--- config.mk ---
export PLATFORM = ihp-sg13g2
export DESIGN_NAME = board_io_frontend
export DESIGN_NICKNAME = d
export VERILOG_FILES = /design/src/rtl/board_io_frontend.sv
export SDC_FILE = /design/constraint.sdc
export NUM_CORES = 1
export LEC_CHECK = 0
export ABC_CLOCK_PERIOD_IN_PS = 1200
export BUFFER_PORTS_ARGS = -buffer_cell sg13g2_buf_2
export CELL_PAD_IN_SITES_DETAIL_PLACEMENT = 0
export CELL_PAD_IN_SITES_GLOBAL_PLACEMENT = 1
export CORE_MARGIN = 20
export CORE_UTILIZATION = 25
export DETAILED_ROUTE_END_ITERATION = 16
export GPL_TIMING_DRIVEN = 0
export MAX_ROUTING_LAYER = Metal4
export PLACE_DENSITY_LB_ADDON = 0.1
export SKIP_LAST_GASP = 1
export SYNTH_ARGS = -nofsm -noshare
export SYNTH_HDL_FRONTEND = slang
export SYNTH_SLANG_ARGS = --single-unit
export TNS_END_PERCENT = 50
--- constraint.sdc ---
create_clock -name clk_i -period 1.2 [get_ports clk_i]
set_input_delay 0.24 -clock clk_i [delete_from_list [all_inputs] [get_ports clk_i]]
set_output_delay 0.24 -clock clk_i [all_outputs]
set_load 0.02 [all_outputs]
--- src/rtl/board_io_frontend.sv ---
// rtl/board_io_frontend.sv - board glue: reset sequencer, button debounce/IRQ, switch sync, LED register
//
// Purpose
//    Sits between the FPGA pins / clock generator and the SoC. It holds the SoC in reset
//    until the board reset button is released and the PLL is locked for a full hold-off
//    period. It debounces the push-buttons into level, rise-pulse and sticky IRQ outputs,
//    synchronises the switches and registers the LED drive.
//
// Ports
//    clk_i          system clock (PLL output)
//    srstn_i        synchronous active-low reset
//    ext_rstn_i     raw board reset button, active-low, asynchronous
//    pll_locked_i   PLL lock, asynchronous
//    btn_i          raw buttons, active-high, asynchronous
//    sw_i           raw switches, asynchronous
//    irq_en_i       per-button IRQ enable
//    irq_ack_i      per-button pending clear, 1-cycle pulse
//    led_i          LED value from SoC GPIO
//    sys_rst_o      active-high SoC reset
//    btn_level_o    debounced button level
//    btn_rise_o     1-cycle pulse on debounced 0->1
//    irq_pend_o     sticky pending flags
//    irq_o          OR of irq_pend_o
//    sw_o           synchronised switches
//    led_o          registered LED drive

module board_io_frontend #(
   parameter int BTN_NUM         = 5,
   parameter int SW_WIDTH        = 16,
   parameter int LED_WIDTH       = 16,
   parameter int SYNC_STAGES     = 2,
   parameter int DEBOUNCE_CYCLES = 100000,
   parameter int RST_HOLD_CYCLES = 1024
) (
   input  logic                 clk_i,
   input  logic                 srstn_i,
   input  logic                 ext_rstn_i,
   input  logic                 pll_locked_i,
   input  logic [BTN_NUM-1:0]   btn_i,
   input  logic [SW_WIDTH-1:0]  sw_i,
   input  logic [BTN_NUM-1:0]   irq_en_i,
   input  logic [BTN_NUM-1:0]   irq_ack_i,
   input  logic [LED_WIDTH-1:0] led_i,
   output logic                 sys_rst_o,
   output logic [BTN_NUM-1:0]   btn_level_o,
   output logic [BTN_NUM-1:0]   btn_rise_o,
   output logic [BTN_NUM-1:0]   irq_pend_o,
   output logic                 irq_o,
   output logic [SW_WIDTH-1:0]  sw_o,
   output logic [LED_WIDTH-1:0] led_o
);

   localparam int DB_W   = $clog2(DEBOUNCE_CYCLES + 1);
   localparam int RH_W   = $clog2(RST_HOLD_CYCLES + 1);
   localparam int SYNC_W = 2 + BTN_NUM + SW_WIDTH;

   typedef enum logic [1:0] {
      ST_HOLD,
      ST_COUNT,
      ST_RUN
   } rst_state_t;

   // All asynchronous inputs share one multi-stage synchroniser, packed as
   // {ext_rstn, pll_locked, btn, sw}.
   logic [SYNC_W-1:0]  sync_q [SYNC_STAGES];
   logic [SYNC_W-1:0]  sync_out;
   logic               ext_rstn_s;
   logic               pll_locked_s;
   logic [BTN_NUM-1:0] btn_s;
   logic               src_ok;

   always_ff @(posedge clk_i) begin
      if (!srstn_i) begin
         for (int i = 0; i < SYNC_STAGES; i++) begin
            sync_q[i] <= '0;
         end
      end else begin
         sync_q[0] <= {ext_rstn_i, pll_locked_i, btn_i, sw_i};
         for (int i = 1; i < SYNC_STAGES; i++) begin
            sync_q[i] <= sync_q[i-1];
         end
      end
   end

   assign sync_out     = sync_q[SYNC_STAGES-1];
   assign ext_rstn_s   = sync_out[SYNC_W-1];
   assign pll_locked_s = sync_out[SYNC_W-2];
   assign btn_s        = sync_out[SW_WIDTH +: BTN_NUM];
   assign sw_o         = sync_out[SW_WIDTH-1:0];
   assign src_ok       = ext_rstn_s & pll_locked_s;

   // Reset sequencer
   rst_state_t      state_q, state_d;
   logic [RH_W-1:0] hold_cnt_q, hold_cnt_d;

   always_ff @(posedge clk_i) begin
      if (!srstn_i) begin
         state_q    <= ST_HOLD;
         hold_cnt_q <= '0;
         sys_rst_o  <= 1'b1;
      end else begin
         state_q    <= state_d;
         hold_cnt_q <= hold_cnt_d;
         // Registered from the current state, so the release lands one edge after RUN.
         sys_rst_o  <= (state_q != ST_RUN);
      end
   end

   always_comb begin
      state_d    = state_q;
      hold_cnt_d = hold_cnt_q;
      case (state_q)
         ST_HOLD: begin
            if (src_ok) begin
               state_d    = ST_COUNT;
               hold_cnt_d = '0;
            end
         end
         ST_COUNT: begin
            if (!src_ok) begin
               state_d    = ST_HOLD;
               hold_cnt_d = '0;
            end else begin
               hold_cnt_d = hold_cnt_q + RH_W'(1);
               if (hold_cnt_q == RH_W'(RST_HOLD_CYCLES - 1)) begin
                  state_d = ST_RUN;
               end
            end
         end
         ST_RUN: begin
            if (!src_ok) begin
               state_d = ST_HOLD;
            end
         end
         default: begin
            state_d    = ST_HOLD;
            hold_cnt_d = '0;
         end
      endcase
   end

   // Debouncers: independent of sys_rst_o so a held button is already stable at release.
   logic [BTN_NUM-1:0] level_q;
   logic [BTN_NUM-1:0] level_prev_q;
   logic [DB_W-1:0]    db_cnt_q [BTN_NUM];

   always_ff @(posedge clk_i) begin
      if (!srstn_i) begin
         level_q      <= '0;
         level_prev_q <= '0;
         for (int i = 0; i < BTN_NUM; i++) begin
            db_cnt_q[i] <= '0;
         end
      end else begin
         level_prev_q <= level_q;
         for (int i = 0; i < BTN_NUM; i++) begin
            if (btn_s[i] == level_q[i]) begin
               db_cnt_q[i] <= '0;
            end else if (db_cnt_q[i] == DB_W'(DEBOUNCE_CYCLES - 1)) begin
               level_q[i]  <= btn_s[i];
               db_cnt_q[i] <= '0;
            end else begin
               db_cnt_q[i] <= db_cnt_q[i] + DB_W'(1);
            end
         end
      end
   end

   assign btn_level_o = level_q;
   assign btn_rise_o  = level_q & ~level_prev_q & {BTN_NUM{~sys_rst_o}};

   // Pending flags: a new rise wins over a simultaneous ack so no event is lost.
   logic [BTN_NUM-1:0] pend_d;

   always_comb begin
      pend_d = '0;
      if (!sys_rst_o) begin
         pend_d = (irq_pend_o & ~irq_ack_i) | (btn_rise_o & irq_en_i);
      end
   end

   always_ff @(posedge clk_i) begin
      if (!srstn_i) begin
         irq_pend_o <= '0;
         irq_o      <= 1'b0;
         led_o      <= '0;
      end else begin
         irq_pend_o <= pend_d;
         irq_o      <= |pend_d;
         led_o      <= sys_rst_o ? '0 : led_i;
      end
   end

endmodule

--- ihp-sg13g2_excerpts/config.mk ---
# Some lines of ihp-sg13g2/config.mk
# The design's config.mk overrides what is set with ?=.
export DONT_USE_CELLS += \
sg13g2_lgcp_1 \
sg13g2_sighold \
sg13g2_slgcp_1 \
sg13g2_dfrbp_2
export IO_PLACER_V ?= Metal2
export IO_PLACER_H ?= Metal3
export CORE_MARGIN ?= 17.5
export PLACE_DENSITY ?= 0.65
export MIN_ROUTING_LAYER    ?= Metal2
export MAX_ROUTING_LAYER    ?= Metal5
--- ihp-sg13g2_excerpts/tech.lef ---
# Some lines of ihp-sg13g2/lef/sg13g2_tech.lef
LAYER Metal2
  TYPE ROUTING ;
  DIRECTION VERTICAL ;
  PITCH 0.48 ;
  WIDTH 0.20 ;
END Metal2
LAYER Metal3
  TYPE ROUTING ;
  DIRECTION HORIZONTAL ;
  PITCH 0.42 ;
  WIDTH 0.20 ;
END Metal3
LAYER Metal4
  TYPE ROUTING ;
  DIRECTION VERTICAL ;
  PITCH 0.48 ;
  WIDTH 0.20 ;
END Metal4
LAYER Metal5
  TYPE ROUTING ;
  DIRECTION HORIZONTAL ;
  PITCH 0.42 ;
  WIDTH 0.20 ;
END Metal5
# Some lines of ihp-sg13g2/lef/sg13g2_stdcell.lef
SITE CoreSite
  CLASS CORE ;
  SIZE 0.48 BY 3.78 ;
END CoreSite
--- ihp-sg13g2_excerpts/setRC.tcl ---
# Some lines of ihp-sg13g2/setRC.tcl
# kohm/um and pF/um, for estimates until the routed wires are extracted.
set_layer_rc -layer Metal2 -resistance 2.53519E-03 -capacitance 1.69121E-04
set_layer_rc -layer Metal3 -resistance 1.54329E-03 -capacitance 1.82832E-04
set_layer_rc -layer Metal4 -resistance 6.31424E-04 -capacitance 1.66454E-04
set_layer_rc -layer Metal5 -resistance 6.84051E-04 -capacitance 8.57431E-05
set_wire_rc -signal -resistance 2.07259E-03 -capacitance 1.73072E-04
set_wire_rc -clock -resistance 2.48603E-03 -capacitance 1.44812E-04
--- ihp-sg13g2_excerpts/cells.lib ---
/* An excerpt, not the whole library; the values are those that the flow read. It holds, for a
   selection of cell families, the type with the most instances after synthesis (run 1). It also
   covers part of the worst setup path after synthesis (run 1). Some of that path's arcs have their
   delay table, in full. Where several tables fit an arc's edges, the slowest sets its delay; tables
   that set no delay on this path are left out. Everything else is left out. */
/* ihp-sg13g2/lib/sg13g2_stdcell_typ_1p20V_25C.lib */
library (sg13g2_stdcell_typ_1p20V_25C) {
  delay_model : table_lookup;
  capacitive_load_unit (1,pf);
  leakage_power_unit : "1pW";
  time_unit : "1ns";
  voltage_unit : "1V";
  input_threshold_pct_fall : 50;
  input_threshold_pct_rise : 50;
  nom_temperature : 25;
  nom_voltage : 1.2;
  output_threshold_pct_fall : 50;
  output_threshold_pct_rise : 50;
  slew_lower_threshold_pct_fall : 20;
  slew_lower_threshold_pct_rise : 20;
  slew_upper_threshold_pct_fall : 80;
  slew_upper_threshold_pct_rise : 80;
  operating_conditions (sg13g2_stdcell_typ_1p20V_25C) {
    process : 1;
    temperature : 25;
    voltage : 1.2;
  }
  lu_table_template (TIMING_DELAY_7x7ds1) {
    variable_1 : input_net_transition;
    variable_2 : total_output_net_capacitance;
  }
  cell (sg13g2_and2_1) {
    area : 9.072;
    cell_leakage_power : 137.61;
    pin (X) {
      direction : "output";
      function : "(A*B)";
    }
    pin (A) {
      direction : "input";
      capacitance : 0.00254256;
    }
    pin (B) {
      direction : "input";
      capacitance : 0.00253612;
    }
  }
  cell (sg13g2_buf_8) {
    area : 23.5872;
    pin (X) {
      direction : "output";
      function : "A";
      timing () {
        related_pin : "A";
        timing_sense : positive_unate;
        timing_type : combinational;
        cell_rise (TIMING_DELAY_7x7ds1) {
          index_1 ("0.0186, 0.0966, 0.174, 0.3294, 0.6408, 1.263, 2.5074");
          index_2 ("0.001, 0.1872, 0.312, 0.5184, 0.864, 1.44, 2.4");
          values ( \
            "0.0558704, 0.128711, 0.172578, 0.244419, 0.365035, 0.565099, 0.898737", \
            "0.0936785, 0.167695, 0.211413, 0.283443, 0.403843, 0.604508, 0.938082", \
            "0.118276, 0.194256, 0.23788, 0.309986, 0.430223, 0.630608, 0.964049", \
            "0.153844, 0.234287, 0.277558, 0.348997, 0.468887, 0.668695, 1.00243", \
            "0.202884, 0.292883, 0.335451, 0.406911, 0.526009, 0.725633, 1.05896", \
            "0.269509, 0.377137, 0.419155, 0.489546, 0.608051, 0.806617, 1.13888", \
            "0.359444, 0.487487, 0.536873, 0.606497, 0.725066, 0.923544, 1.25452" \
          );
        }
      }
    }
    pin (A) {
      direction : "input";
      capacitance : 0.00856578;
    }
  }
  cell (sg13g2_dfrbpq_1) {
    area : 48.9888;
    cell_leakage_power : 510.516;
    pin (Q) {
      direction : "output";
      function : "IQ";
      timing () {
        related_pin : "CLK";
        timing_sense : non_unate;
        timing_type : rising_edge;
        cell_rise (TIMING_DELAY_7x7ds1) {
          index_1 ("0.0186, 0.0966, 0.174, 0.3294, 0.6408, 1.263, 2.5074");
          index_2 ("0.001, 0.0234, 0.039, 0.0648, 0.108, 0.18, 0.3");
          values ( \
            "0.156312, 0.221556, 0.264872, 0.336742, 0.456284, 0.655461, 0.98727", \
            "0.193883, 0.259702, 0.303134, 0.374646, 0.494267, 0.693571, 1.02603", \
            "0.219552, 0.28525, 0.328671, 0.400172, 0.519756, 0.718981, 1.05283", \
            "0.258003, 0.323679, 0.367198, 0.438686, 0.558207, 0.75734, 1.0894", \
            "0.313349, 0.378983, 0.422406, 0.494019, 0.613563, 0.812697, 1.14462", \
            "0.389671, 0.455303, 0.498808, 0.570266, 0.689911, 0.889149, 1.22102", \
            "0.492522, 0.55849, 0.601935, 0.673454, 0.793027, 0.992345, 1.32417" \
          );
        }
      }
    }
    pin (CLK) {
      direction : "input";
      capacitance : 0.00276968;
    }
    pin (D) {
      direction : "input";
      capacitance : 0.00141962;
    }
    pin (RESET_B) {
      direction : "input";
      capacitance : 0.00508666;
    }
    ff (IQ,IQN) {
      clear : "RESET_B'";
      clocked_on : "CLK";
      next_state : "D";
    }
  }
  cell (sg13g2_mux2_2) {
    area : 19.9584;
    pin (X) {
      direction : "output";
      function : "(!S*A0)+(S*A1)";
      timing () {
        related_pin : "S";
        timing_sense : negative_unate;
        timing_type : combinational;
        when : "(A0 * !A1)";
        cell_fall (TIMING_DELAY_7x7ds1) {
          index_1 ("0.0186, 0.0966, 0.174, 0.3294, 0.6408, 1.263, 2.5074");
          index_2 ("0.001, 0.0468, 0.078, 0.1296, 0.216, 0.36, 0.6");
          values ( \
            "0.15996, 0.238554, 0.27659, 0.335951, 0.43254, 0.592519, 0.858846", \
            "0.193317, 0.272163, 0.310003, 0.369416, 0.466192, 0.626262, 0.892759", \
            "0.214624, 0.293276, 0.331283, 0.390525, 0.48729, 0.647503, 0.913652", \
            "0.245266, 0.323874, 0.36169, 0.42102, 0.517797, 0.677954, 0.944068", \
            "0.28999, 0.36845, 0.406695, 0.465923, 0.56268, 0.722743, 0.98889", \
            "0.352524, 0.431608, 0.469421, 0.528779, 0.62552, 0.785975, 1.05203", \
            "0.437078, 0.517357, 0.555379, 0.61486, 0.71183, 0.872073, 1.13843" \
          );
        }
      }
    }
    pin (A0) {
      direction : "input";
      capacitance : 0.00277208;
    }
    pin (A1) {
      direction : "input";
      capacitance : 0.00287527;
    }
    pin (S) {
      direction : "input";
      capacitance : 0.00504218;
    }
  }
  cell (sg13g2_nor2_1) {
    area : 7.2576;
    cell_leakage_power : 82.9235;
    pin (Y) {
      direction : "output";
      function : "!(A+B)";
    }
    pin (A) {
      direction : "input";
      capacitance : 0.00304068;
    }
    pin (B) {
      direction : "input";
      capacitance : 0.00291906;
    }
  }
  cell (sg13g2_xnor2_1) {
    area : 14.5152;
    cell_leakage_power : 194.767;
    pin (Y) {
      direction : "output";
      function : "!(A^B)";
    }
    pin (A) {
      direction : "input";
      capacitance : 0.00562179;
    }
    pin (B) {
      direction : "input";
      capacitance : 0.00508831;
    }
  }
}
### The excerpt's cells in the synthesized netlist (run 1)

Cells by type:

| library cell | count | area of all instances (um2) |
|---|---|---|
| dfrbpq_1 | 177 | 8671.0 |
| nor2_1 | 78 | 566.1 |
| and2_1 | 76 | 689.5 |
| xnor2_1 | 52 | 754.8 |
| buf_8 | 4 | 94.3 |
| mux2_2 | 1 | 20.0 |
| other types (27) | 398 | 3949.7 |
| total | 786 | 14745.4 |

### Worst setup path after synthesis (run 1), arc by arc

OpenSTA, ideal clock, no wires.

| start of the path | value |
|---|---|
| path type | reg-to-reg |
| clock arrival at the launching flip-flop | 0.0000 ns |

Arc by arc:

| library cell | timing arc | transitions | input slew (ns) | output load (pF) | cell delay (ns) | arrival at the output (ns) |
|---|---|---|---|---|---|---|
| dfrbpq_1 | CLK to Q | rise to rise | 0.0000 | 0.0087 | 0.1698 | 0.1698 |
| buf_8 | A to X | rise to rise | 0.0467 | 0.0224 | 0.0780 | 0.2477 |
| and4_1 | A to X | rise to rise | 0.0260 | 0.0087 | 0.1452 | 0.3929 |
| buf_8 | A to X | rise to rise | 0.0610 | 0.0175 | 0.0829 | 0.4758 |
| nand3_1 | C to Y | rise to fall | 0.0243 | 0.0056 | 0.0872 | 0.5630 |
| nor4_2 | C to Y | fall to rise | 0.0746 | 0.0286 | 0.2754 | 0.8384 |
| mux2_2 | S to X | rise to fall | 0.2984 | 0.0014 | 0.2399 | 1.0783 |

| end of the path | value |
|---|---|
| arrival | 1.0783 ns |
| data required time | 1.0770 ns |
| path slack | -0.0013 ns |

==> impl_metrics.csv, run 1 <==
group,metric,value,unit
timing,min_period,1.189,ns
floorplan,dieArea,80010,um2
timing,drv_fanout,1,
worst_setup_path,r2r_cells,9,
yosys,ys_ff_latch,177,
detailed_routing,wl_per_cell,23.69,um
finish,final_net_count,1268,
yosys,netlist_instances,786,
worst_setup_path,crit_arrival,1.44,ns
clocking,cts_tree,"built",
worst_setup_path,critical_path_class,"flop to flop",
floorplan,nWellTaps,0,
yosys,yosys_warnings,1,
placement,dpl-instance-area,17090,um2
yosys,yosysTopAreaCellShare,0.5880,
yosys,synth_comb_area_leader,"simple AND/OR/NAND/NOR gates",
yosys,synth_area,14750,um2
yosys,ys_seq_area_frac,0.5880,
pwr,vdd_ir_drop_max,0.01286,V
detailed_routing,wl,29140,um
pwr,cellPowerDensity,716.4,nW/um2
clocking,cts-root-buf,"buf_8",
yosys,synth.area.mux_share,0.008736,
floorplan,coreArea,57730,um2
timing,tns,0,ns
global_routing,grt_usage,0.06775,
floorplan,rows,63,
clocking,cts-htree-levels,5,
flow_run,maxCapViolations,0,
run_status,violations,"max-fanout violations",
timing,finalSetupViolCount,0,
yosys,yosysTopAreaCell,"dfrbpq_1",
finish,antennaDiodeCount,0,
detailed_routing,metal2Wirelength,15550,um
placement,place_congestion,0.6263,
min_path,holdPathStages,2,
detailed_routing,final_antenna_net_count,0,
timing,hold_violations,0,
floorplan,io_pins,100,
detailed_routing,metal4_length,61,um
timing,rsz0062_at_grt,"yes",
detailed_routing,routed-wl-metal3,13530,um
clocking,clock_latency,0.38,ns
yosys,synth_cell_type_count,33,
global_routing,antenna_found_initial,0,
min_path,hp-class,"primary input to flop",
yosys,synth-compound-area-share,0.02201,
yosys,syn_avg_cell_area,18.76,um2
floorplan,fp.dieH,282.9,um
run_status,run_status,"complete, but fails checks",
finish,final_area,20150,um2
yosys,ys.flop_type,"dfrbpq_1",
timing,fmax,841.1,MHz
yosys,yosys-top-cells-area,"dfrbpq_1 (59%), xnor2_1 (5.1%), and2_1 (4.7%), nor2_1 (3.8%), xor2_1 (2.7%)",
timing,fin_crit_sh,0.9908,
clocking,clk_pin_slew,0.03,ns
global_routing,grt_pass1_wl,44910,um
placement,placed_cells,1084,
worst_setup_path,path_max_fanout,8,
clocking,numCtsBuffers,49,
yosys,synthXorXnorAreaFrac,0.07777,
clocking,cts_buffer_depth,3,
finish,area.growth.synth_to_final,36.66,%
timing,slew_headroom,0.8932,
worst_setup_path,endpoint_kind,"flop",
clocking,clock-sinks,177,
floorplan,die_w,282.9,um
floorplan,initial_core_util,0.2554,
finish,final_cells,1230,
pwr,leakagePower,2444,nW
detailed_routing,drt_pre_antenna_iters,4,
global_routing,grt-ovfl-total,0,
placement,dpl.hpwl,21070,um
timing,slew_violations,0,
detailed_routing,viasPerCell,4.925,
worst_setup_path,r2r_start,"db_cnt_q[3][0]",
placement,place.port_buffers,98,
global_routing,grt_max_degree,17,
worst_setup_path,startpoint_type,"flop",
min_path,holdCritStartpoint,"btn_i[3]",
worst_setup_path,setup.worst_path.start,"db_cnt_q[3][0]",
timing,timing.final.ws_setup,0.01106,ns
yosys,yosysMostFrequentCell,"dfrbpq_1",
detailed_routing,route.detailed.drc,0,
global_routing,grt_pass1_vias,6652,
detailed_routing,via_count,6058,
placement,pre_cts_ws,-0.8652,ns
yosys,synth_commonest_cells,"dfrbpq_1 (177), nor2_1 (78), and2_1 (76)",
detailed_routing,drtIter0Drc,175,
finish,layout-drive-gt1-share,0.2122,
timing,finalClockSkew,0.005325,ns
timing,tightest_slew,0.2677,ns
yosys,synth-simple-area-share,0.2489,
worst_setup_path,cp.required,1.45,ns
-- state kept, by name, indices dropped and copies added, names as in the netlist --
register and cells:
sys_rst_o 1, level_prev_q 5, state_q 2, sync_q 46, btn_level_o 5, irq_pend_o 5
led_o 16, db_cnt_q 85, irq_o 1, hold_cnt_q 11
-- path summary, 6_finish.rpt --
check | end | slack, ns
setup / recovery | db_cnt_q[3][12] | 0.01
hold / removal | sync_q[0][19] | 0.03
setup reg to reg | db_cnt_q[3][12] | 0.01
hold reg to reg | sync_q[0][25] | 0.26
-- worst max-delay path, cell delays in order (launching register included) --
cell and delay (ns):
dfrbpq_1 0.19, buf_8 0.08, and4_1 0.15, buf_8 0.09
nand3_1 0.09, nor4_2 0.15, buf_2 0.12, buf_8 0.08
buf_8 0.09, nor3_2 0.04
-- final cells by class --
| type | count | area (um2) |
|---|---|---|
| sequential | 177 | 8698 |
| tie | 177 | 1285 |
| buffer | 68 | 709.4 |
| fill | 3767 | 37570 |
| inverter | 23 | 127.0 |
| clock buffer | 49 | 1504 |
| clock inverter | 15 | 81.65 |
| multi-input combinational | 510 | 5474 |
| timing repair buffer | 211 | 2272 |
-- cell families after synthesis --
family	Yosys count
and+or+nand+nor	391
DFF	177
buffers and inverters	98
xor gates and xnor gates	79
AOI/OAI and AO/OA	33
muxes	7
other	1
-- layer usage --
| metal | track usage | vias up | part of all wire |
|---|---|---|---|
| Metal5 | - | - | 0 |
| Metal4 | 0 | 0 | 0.0021 |
| Metal3 | 0.08349 | 19 | 0.46 |
| Metal2 | 0.1155 | 2580 | 0.53 |
| Metal1 | - | 3459 | - |
-- what timing repair did --
item,in CTS,in global routing
pin swaps,9,19
gates resized for setup,51,47
hold endpoints to repair,35,0
setup buffers,28,29
hold buffers,35,0
setup endpoints to repair,126,111
-- cell usage in the layout, fill, tap and decap left out, drive strengths merged, types with 7 or more instances in the layout --
| cell type | n |
|---|---|
| buf | 293 |
| nand2b | 8 |
| dfrbpq | 177 |
| nand3 | 33 |
| nor2 | 78 |
| dlygate4sd3 | 35 |
| or3 | 7 |
| o21ai | 9 |
| nor4 | 31 |
| inv | 38 |
| and2 | 76 |
| nand4 | 31 |
| and4 | 8 |
| a21oi | 15 |
| nor2b | 13 |
| xnor2 | 52 |
| nor3 | 49 |
| tiehi | 177 |
| nand3b | 9 |
| nand2 | 35 |
| mux2 | 7 |
| xor2 | 27 |
-- metrics by stage --
stage / util / hold slack, ns / power [W]
finish: 0.3491 / 0.03229 / 0.01444
global placement: 0.2930 / 0.2492 / 0.008407
floorplan: - / 0.2490 / 0.008288
detailed placement: 0.2960 / 0.2508 / 0.008420
global route: 0.3491 / 0.003035 / 0.01493
CTS: 0.3412 / 0.007534 / 0.01461
-- report_power, final --
part	internal, W	switching (W)	total [W]
clock	0.00400	0.00201	0.00600
combinational	0.000177	0.000182	0.000359
sequential	0.00806	0.0000143	0.00807
(Power assumes the default switching activity.)
==> inputs of run 2 (changes only) <==
--- a/config.mk
+++ b/config.mk
@@ -5,10 +5,10 @@
 export SDC_FILE = /design/constraint.sdc
 export NUM_CORES = 1
 export LEC_CHECK = 0
-export ABC_CLOCK_PERIOD_IN_PS = 1200
+export ABC_CLOCK_PERIOD_IN_PS = 1280
 export BUFFER_PORTS_ARGS = -buffer_cell sg13g2_buf_2
 export CELL_PAD_IN_SITES_DETAIL_PLACEMENT = 0
-export CELL_PAD_IN_SITES_GLOBAL_PLACEMENT = 1
+export CELL_PAD_IN_SITES_GLOBAL_PLACEMENT = 2
 export CORE_MARGIN = 20
 export CORE_UTILIZATION = 25
 export DETAILED_ROUTE_END_ITERATION = 16
==> constraint.sdc (replaced) <==
create_clock -name clk_i -period 1.28 [get_ports clk_i]
set_input_delay 0.256 -clock clk_i [delete_from_list [all_inputs] [get_ports clk_i]]
set_output_delay 0.256 -clock clk_i [all_outputs]
set_load 0.02 [all_outputs]
==> impl_metrics.csv, run 2 (synthesized netlist as in run 1, its figures left out) <==
group,metric,value,unit
timing,fin_crit_sh,0.9725,
finish,final_net_count,1234,
detailed_routing,wl,28470,um
timing,tns,0,ns
timing,min_period,1.245,ns
worst_setup_path,endpoint_kind,"output port",
global_routing,grt_max_degree,17,
worst_setup_path,r2r_start,"db_cnt_q[0][0]",
floorplan,fp.dieH,282.9,um
pwr,vdd_ir_drop_max,0.02449,V
clocking,clk_pin_slew,0.03,ns
min_path,hp-class,"primary input to flop",
timing,finalSetupViolCount,0,
finish,area.sequential,8689,um2
run_status,run_status,"complete, but fails checks",
flow_run,maxCapViolations,0,
placement,dpl.hpwl,20760,um
detailed_routing,drtIter0Drc,173,
detailed_routing,route.detailed.drc,0,
clocking,numCtsBuffers,49,
timing,finalClockSkew,0.004239,ns
finish,largest_reg_flops,85,
pwr,leakagePower,2473,nW
worst_setup_path,r2r_end,"db_cnt_q[0][14]",
worst_setup_path,cp.required,1.02,ns
floorplan,rows,63,
timing,rsz0062_at_grt,"yes",
placement,place_congestion,0.5942,
global_routing,grt_pass1_vias,6393,
placement,placed_cells,1084,
worst_setup_path,r2r_cells,8,
finish,n_fill_cell,3810,
finish,multi_input_area,5347,um2
finish,final_common_cell,"tiehi",
run_status,violations,"max-fanout violations",
timing,drv_fanout,1,
worst_setup_path,crit_arrival,0.99,ns
floorplan,coreArea,57730,um2
finish,layout-drive-gt1-share,0.1873,
finish,antennaDiodeCount,0,
clocking,clock-sinks,177,
worst_setup_path,endpoint,"btn_rise_o[1]",
global_routing,grt_usage,0.06598,
pwr,power,0.01349,W
floorplan,initial_core_util,0.2554,
timing,tightest_slew,0.3110,ns
timing,whs,0.03773,ns
worst_setup_path,max_stage_delay,0.21,ns
pwr,cellPowerDensity,691.5,nW/um2
timing,fmax,803.4,MHz
floorplan,dieArea,80010,um2
clocking,cts_tree,"built",
finish,mostFrequentLayoutCells,"tiehi (177), dfrbpq_1 (167), buf_2 (123), nor2_1 (76), and2_1 (76)",
floorplan,die_w,282.9,um
finish,area.growth.synth_to_final,32.25,%
floorplan,io_pins,100,
worst_setup_path,r2r_setup_slack,0.05,ns
worst_setup_path,startpoint_type,"flop",
timing,hold_violations,0,
finish,final_cells,1196,
placement,place.port_buffers,98,
detailed_routing,viasPerCell,4.975,
global_routing,grt_pass1_wl,43850,um
finish,fin_util,0.3378,
clocking,cts-htree-levels,5,
worst_setup_path,crit_slowest_cell,"dfrbpq_1",
worst_setup_path,cpMostUsedCell,"nor2b_1",
detailed_routing,wl_per_cell,23.81,um
detailed_routing,via_count,5950,
worst_setup_path,setup.worst_path.start,"btn_level_o[1]",
global_routing,grt-ovfl-total,0,
detailed_routing,drt_pre_antenna_iters,4,
finish,largestRegisters,"db_cnt_q (85), sync_q (46), led_o (16)",
worst_setup_path,critical_path_class,"flop to output port",
timing,slew_violations,0,
floorplan,nWellTaps,0,
clocking,clock_latency,0.37,ns
detailed_routing,final_antenna_net_count,0,
finish,top_register,"db_cnt_q",
global_routing,antenna_found_initial,0,
clocking,cts-root-buf,"buf_8",
worst_setup_path,path_max_fanout,4,
timing,slew_headroom,0.8760,
clocking,cts_buffer_depth,3,
worst_setup_path,crit_chain,"nor2b_1 > nor2b_1 > buf_2",
==> run 2: cell count changes in the layout (fill, tap and decap cells not counted), sizes merged <==
cell         change
dlygate4sd3      -5
buf             -29
==> run 2: timing repair <==
item | CTS | global route
setup buffers | 9 | 13
setup endpoints to repair | 79 | 92
endpoints found under the hold margin | 21 | 9
hold buffers | 21 | 9
gates resized for setup | 26 | 28
pin swaps | 3 | 7
==> run 2: per-layer routing <==
| layer | part of all wire | wire length, um | track usage |
|---|---|---|---|
| Metal5 | 0 | 0 | - |
| Metal4 | 0.0052 | 149 | 0 |
| Metal3 | 0.44 | 12500 | 0.07923 |
| Metal2 | 0.56 | 15820 | 0.1151 |
==> run 2: power by group <==
group,internal [W],switching [W],total [W]
sequential,0.00756,0.0000121,0.00757
clock,0.00374,0.00186,0.00560
combinational,0.000150,0.000165,0.000316
==> run 2: per-stage QoR <==
stage	setup WS (ns)	area [um2]
finish	0.03521	19500
global route	-0.07223	19500
CTS	-0.05350	19170
detailed placement	-0.6802	17090
global placement	-0.3222	16910
floorplan	0.07869	16020
==> run 2: cell type report <==
| cell class | instances | area share |
|---|---|---|
| plain buffers | 71 | 0.03368 |
| clock buffers | 49 | 0.07713 |
| clock inverters | 15 | 0.004187 |
| inverters | 23 | 0.006513 |
| multi-input cells | 510 | 0.2742 |
| flip-flops and latches | 177 | 0.4456 |
| tie cells | 177 | 0.06587 |
| repair buffers | 174 | 0.09285 |
==> run 2: how the worst min path moves through the flow <==
| stage | start | to | slack [ns] | cells past startpoint |
|---|---|---|---|---|
| detailed placement | sync_q[0][4] | sync_q[0][27] | 0.25 | 1 |
| floorplan | sync_q[0][0] | sync_q[0][23] | 0.25 | 1 |
| finish | btn_i[3] | sync_q[0][19] | 0.04 | 2 |
| global route | btn_i[1] | sync_q[0][17] | 0.001 | 2 |
| CTS | sw_i[6] | sync_q[0][6] | 0.0002 | 2 |
| global placement | sync_q[0][14] | sync_q[0][37] | 0.25 | 1 |
==> run 2: critical path: cells and delay by family (launching register included) <==
family	cells	cell delay [ns]
flops	1	0.21
buf+inv	1	0.11
simple gates	2	0.30
==> inputs of run 3 (changes only) <==
--- a/config.mk
+++ b/config.mk
@@ -15,6 +15,7 @@
 export GPL_TIMING_DRIVEN = 0
 export MAX_ROUTING_LAYER = Metal4
 export PLACE_DENSITY_LB_ADDON = 0.1
+export SETUP_SLACK_MARGIN = 0.15
 export SKIP_LAST_GASP = 1
 export SYNTH_ARGS = -nofsm -noshare
 export SYNTH_HDL_FRONTEND = slang
==> impl_metrics.csv, run 3 (synthesized netlist as in run 1, its figures left out) <==
group,metric,value,unit
run_status,run_status,"complete, but fails checks",
run_status,violations,"max-fanout violations",
timing,tightest_slew,0.2680,ns
clocking,cts_buffer_depth,3,
pwr,combPwrFrac,0.026,
finish,antennaDiodeCount,0,
detailed_routing,viasPerCell,4.940,
detailed_routing,final_antenna_net_count,0,
timing,finalClockSkew,0.004288,ns
floorplan,fp.dieH,282.9,um
timing,slew_headroom,0.8931,
floorplan,io_pins,100,
floorplan,die_w,282.9,um
pwr,vdd_ir_drop_max,0.006351,V
clocking,clock-sinks,177,
global_routing,grt-ovfl-total,0,
finish,largest_reg_flops,85,
clocking,cts_tree,"built",
min_path,holdPathStages,2,
finish,final_common_cell,"tiehi",
pwr,leakagePower,2410,nW
worst_setup_path,cp.required,1.53,ns
worst_setup_path,startpoint_type,"flop",
global_routing,grt_pass1_vias,6607,
timing,rsz0062_at_grt,"yes",
finish,largestRegisters,"db_cnt_q (85), sync_q (46), led_o (16)",
finish,area.growth.synth_to_final,41.73,%
floorplan,dieArea,80010,um2
timing,slew_violations,0,
pwr,p_int,0.01148,W
timing,fin_crit_sh,0.9931,
worst_setup_path,r2r_setup_slack,0.009,ns
detailed_routing,drt_pre_antenna_iters,4,
global_routing,antenna_found_initial,0,
detailed_routing,wl_per_cell,23.14,um
detailed_routing,wl,29080,um
worst_setup_path,r2r_cells,11,
timing,hold_violations,0,
min_path,hp-class,"primary input to flop",
placement,placed_cells,1084,
global_routing,grt_pass1_wl,44860,um
detailed_routing,drtIter0Drc,177,
timing,fmax,786.7,MHz
flow_run,maxCapViolations,0,
pwr,power.share.switching,0.1513,
pwr,cellPowerDensity,647.3,nW/um2
worst_setup_path,crit_arrival,1.52,ns
detailed_routing,via_count,6210,
placement,place.port_buffers,98,
finish,layout-drive-gt1-share,0.2609,
worst_setup_path,path_max_fanout,4,
placement,pre_cts_ws,-0.6368,ns
clocking,clk_pin_slew,0.03,ns
global_routing,grt_max_degree,17,
clocking,cts-htree-levels,5,
floorplan,nWellTaps,0,
timing,timing.final.ws_setup,0.008888,ns
placement,place_congestion,0.5889,
pwr,clockPowerShare,0.415,
timing,drv_fanout,1,
worst_setup_path,endpoint_kind,"flop",
floorplan,rows,63,
pwr,power.switching,0.002046,W
floorplan,coreArea,57730,um2
clocking,cts-root-buf,"buf_8",
timing,finalSetupViolCount,0,
finish,fin_util,0.3620,
finish,final_net_count,1295,
worst_setup_path,critical_path_class,"flop to flop",
finish,mostFrequentLayoutCells,"tiehi (177), dfrbpq_1 (153), buf_2 (138), buf_1 (99), and2_1 (76)",
timing,tns,0,ns
clocking,clock_latency,0.37,ns
detailed_routing,route.detailed.drc,0,
timing,min_period,1.271,ns
floorplan,initial_core_util,0.2554,
finish,final_cells,1257,
global_routing,grt_usage,0.06703,
placement,dpl.hpwl,20540,um
finish,top_register,"db_cnt_q",
finish,n_fill_cell,3747,
pwr,sequentialPowerShare,0.560,
pwr,power,0.01353,W
clocking,numCtsBuffers,49,
==> run 3: cell count changes in the layout (fill, tap and decap cells not counted), moves of 14 or more <==
cell,before,now
dfrbpq_2,10,24
nor4_2,6,21
buf_2,123,138
buf_1,74,99
nor4_1,25,10
buf_8,40,55
nor2_1,76,56
nor2_2,2,22
dfrbpq_1,167,153
==> run 3: final timing paths <==
| kind | to | startpoint |
|---|---|---|
| min | sync_q[0][22] | ext_rstn_i |
| min reg2reg | sync_q[0][29] | sync_q[0][6] |
| max reg2reg | btn_level_o[4] | db_cnt_q[4][8] |
| max | btn_level_o[4] | db_cnt_q[4][8] |
==> run 3: per-stage QoR <==
stage	hold WS, ns	instance area [um2]
3_5_place_dp	0.2508	17090
5_1_grt	0.0004088	20900
3_3_place_gp	0.2506	16910
6_report	0.03737	20900
4_1_cts	0.0006761	20190
2_1_floorplan	0.2490	16020
==> run 3: critical path, stage by stage (launching register included) <==
cell and delay, ns:
dfrbpq_2 0.19, buf_8 0.08, nor4_2 0.09, nand4_1 0.17
buf_1 0.11, buf_1 0.06, buf_1 0.06, buf_1 0.06
buf_1 0.06, buf_1 0.08, or3_1 0.13, a21oi_1 0.06
==> run 3: power groups by stage <==
stage / clock network (W) / logic, W / registers (W)
CTS: 0.00580 / 0.000323 / 0.00757
detailed placement: 0 / 0.000256 / 0.00763
floorplan: 0 / 0.000142 / 0.00763
finish: 0.00561 / 0.000350 / 0.00757
global placement: 0 / 0.000246 / 0.00763
global route: 0.00605 / 0.000393 / 0.00757
==> run 3: timing repair <==
action	CTS	global route
gates resized for setup	111	69
pin swaps	33	28
hold buffers	23	10
hold endpoints to repair	23	10
setup buffers	52	24
endpoints found under the setup margin	133	108
gates cloned	0	0
==> run 3: metal layers <==
metal   up-vias  wire length [um]  track usage
Metal1     3525                 -            -
Metal2     2644             16160       0.1187
Metal3       41             12620      0.07910
Metal4        0               299            0
Metal5        -                 0            -
==> run 3: final cells by class <==
cell class	instances	area (um2)	share of cell area
sequential	177	8715	0.4170
clock inverter	15	81.65	0.003907
clock buffer	49	1504	0.07197
inverter	23	128.8	0.006164
multi-input combinational	510	5706	0.2731
buffer	75	905.4	0.04332
timing repair buffer	231	2573	0.1231
tie	177	1285	0.06147
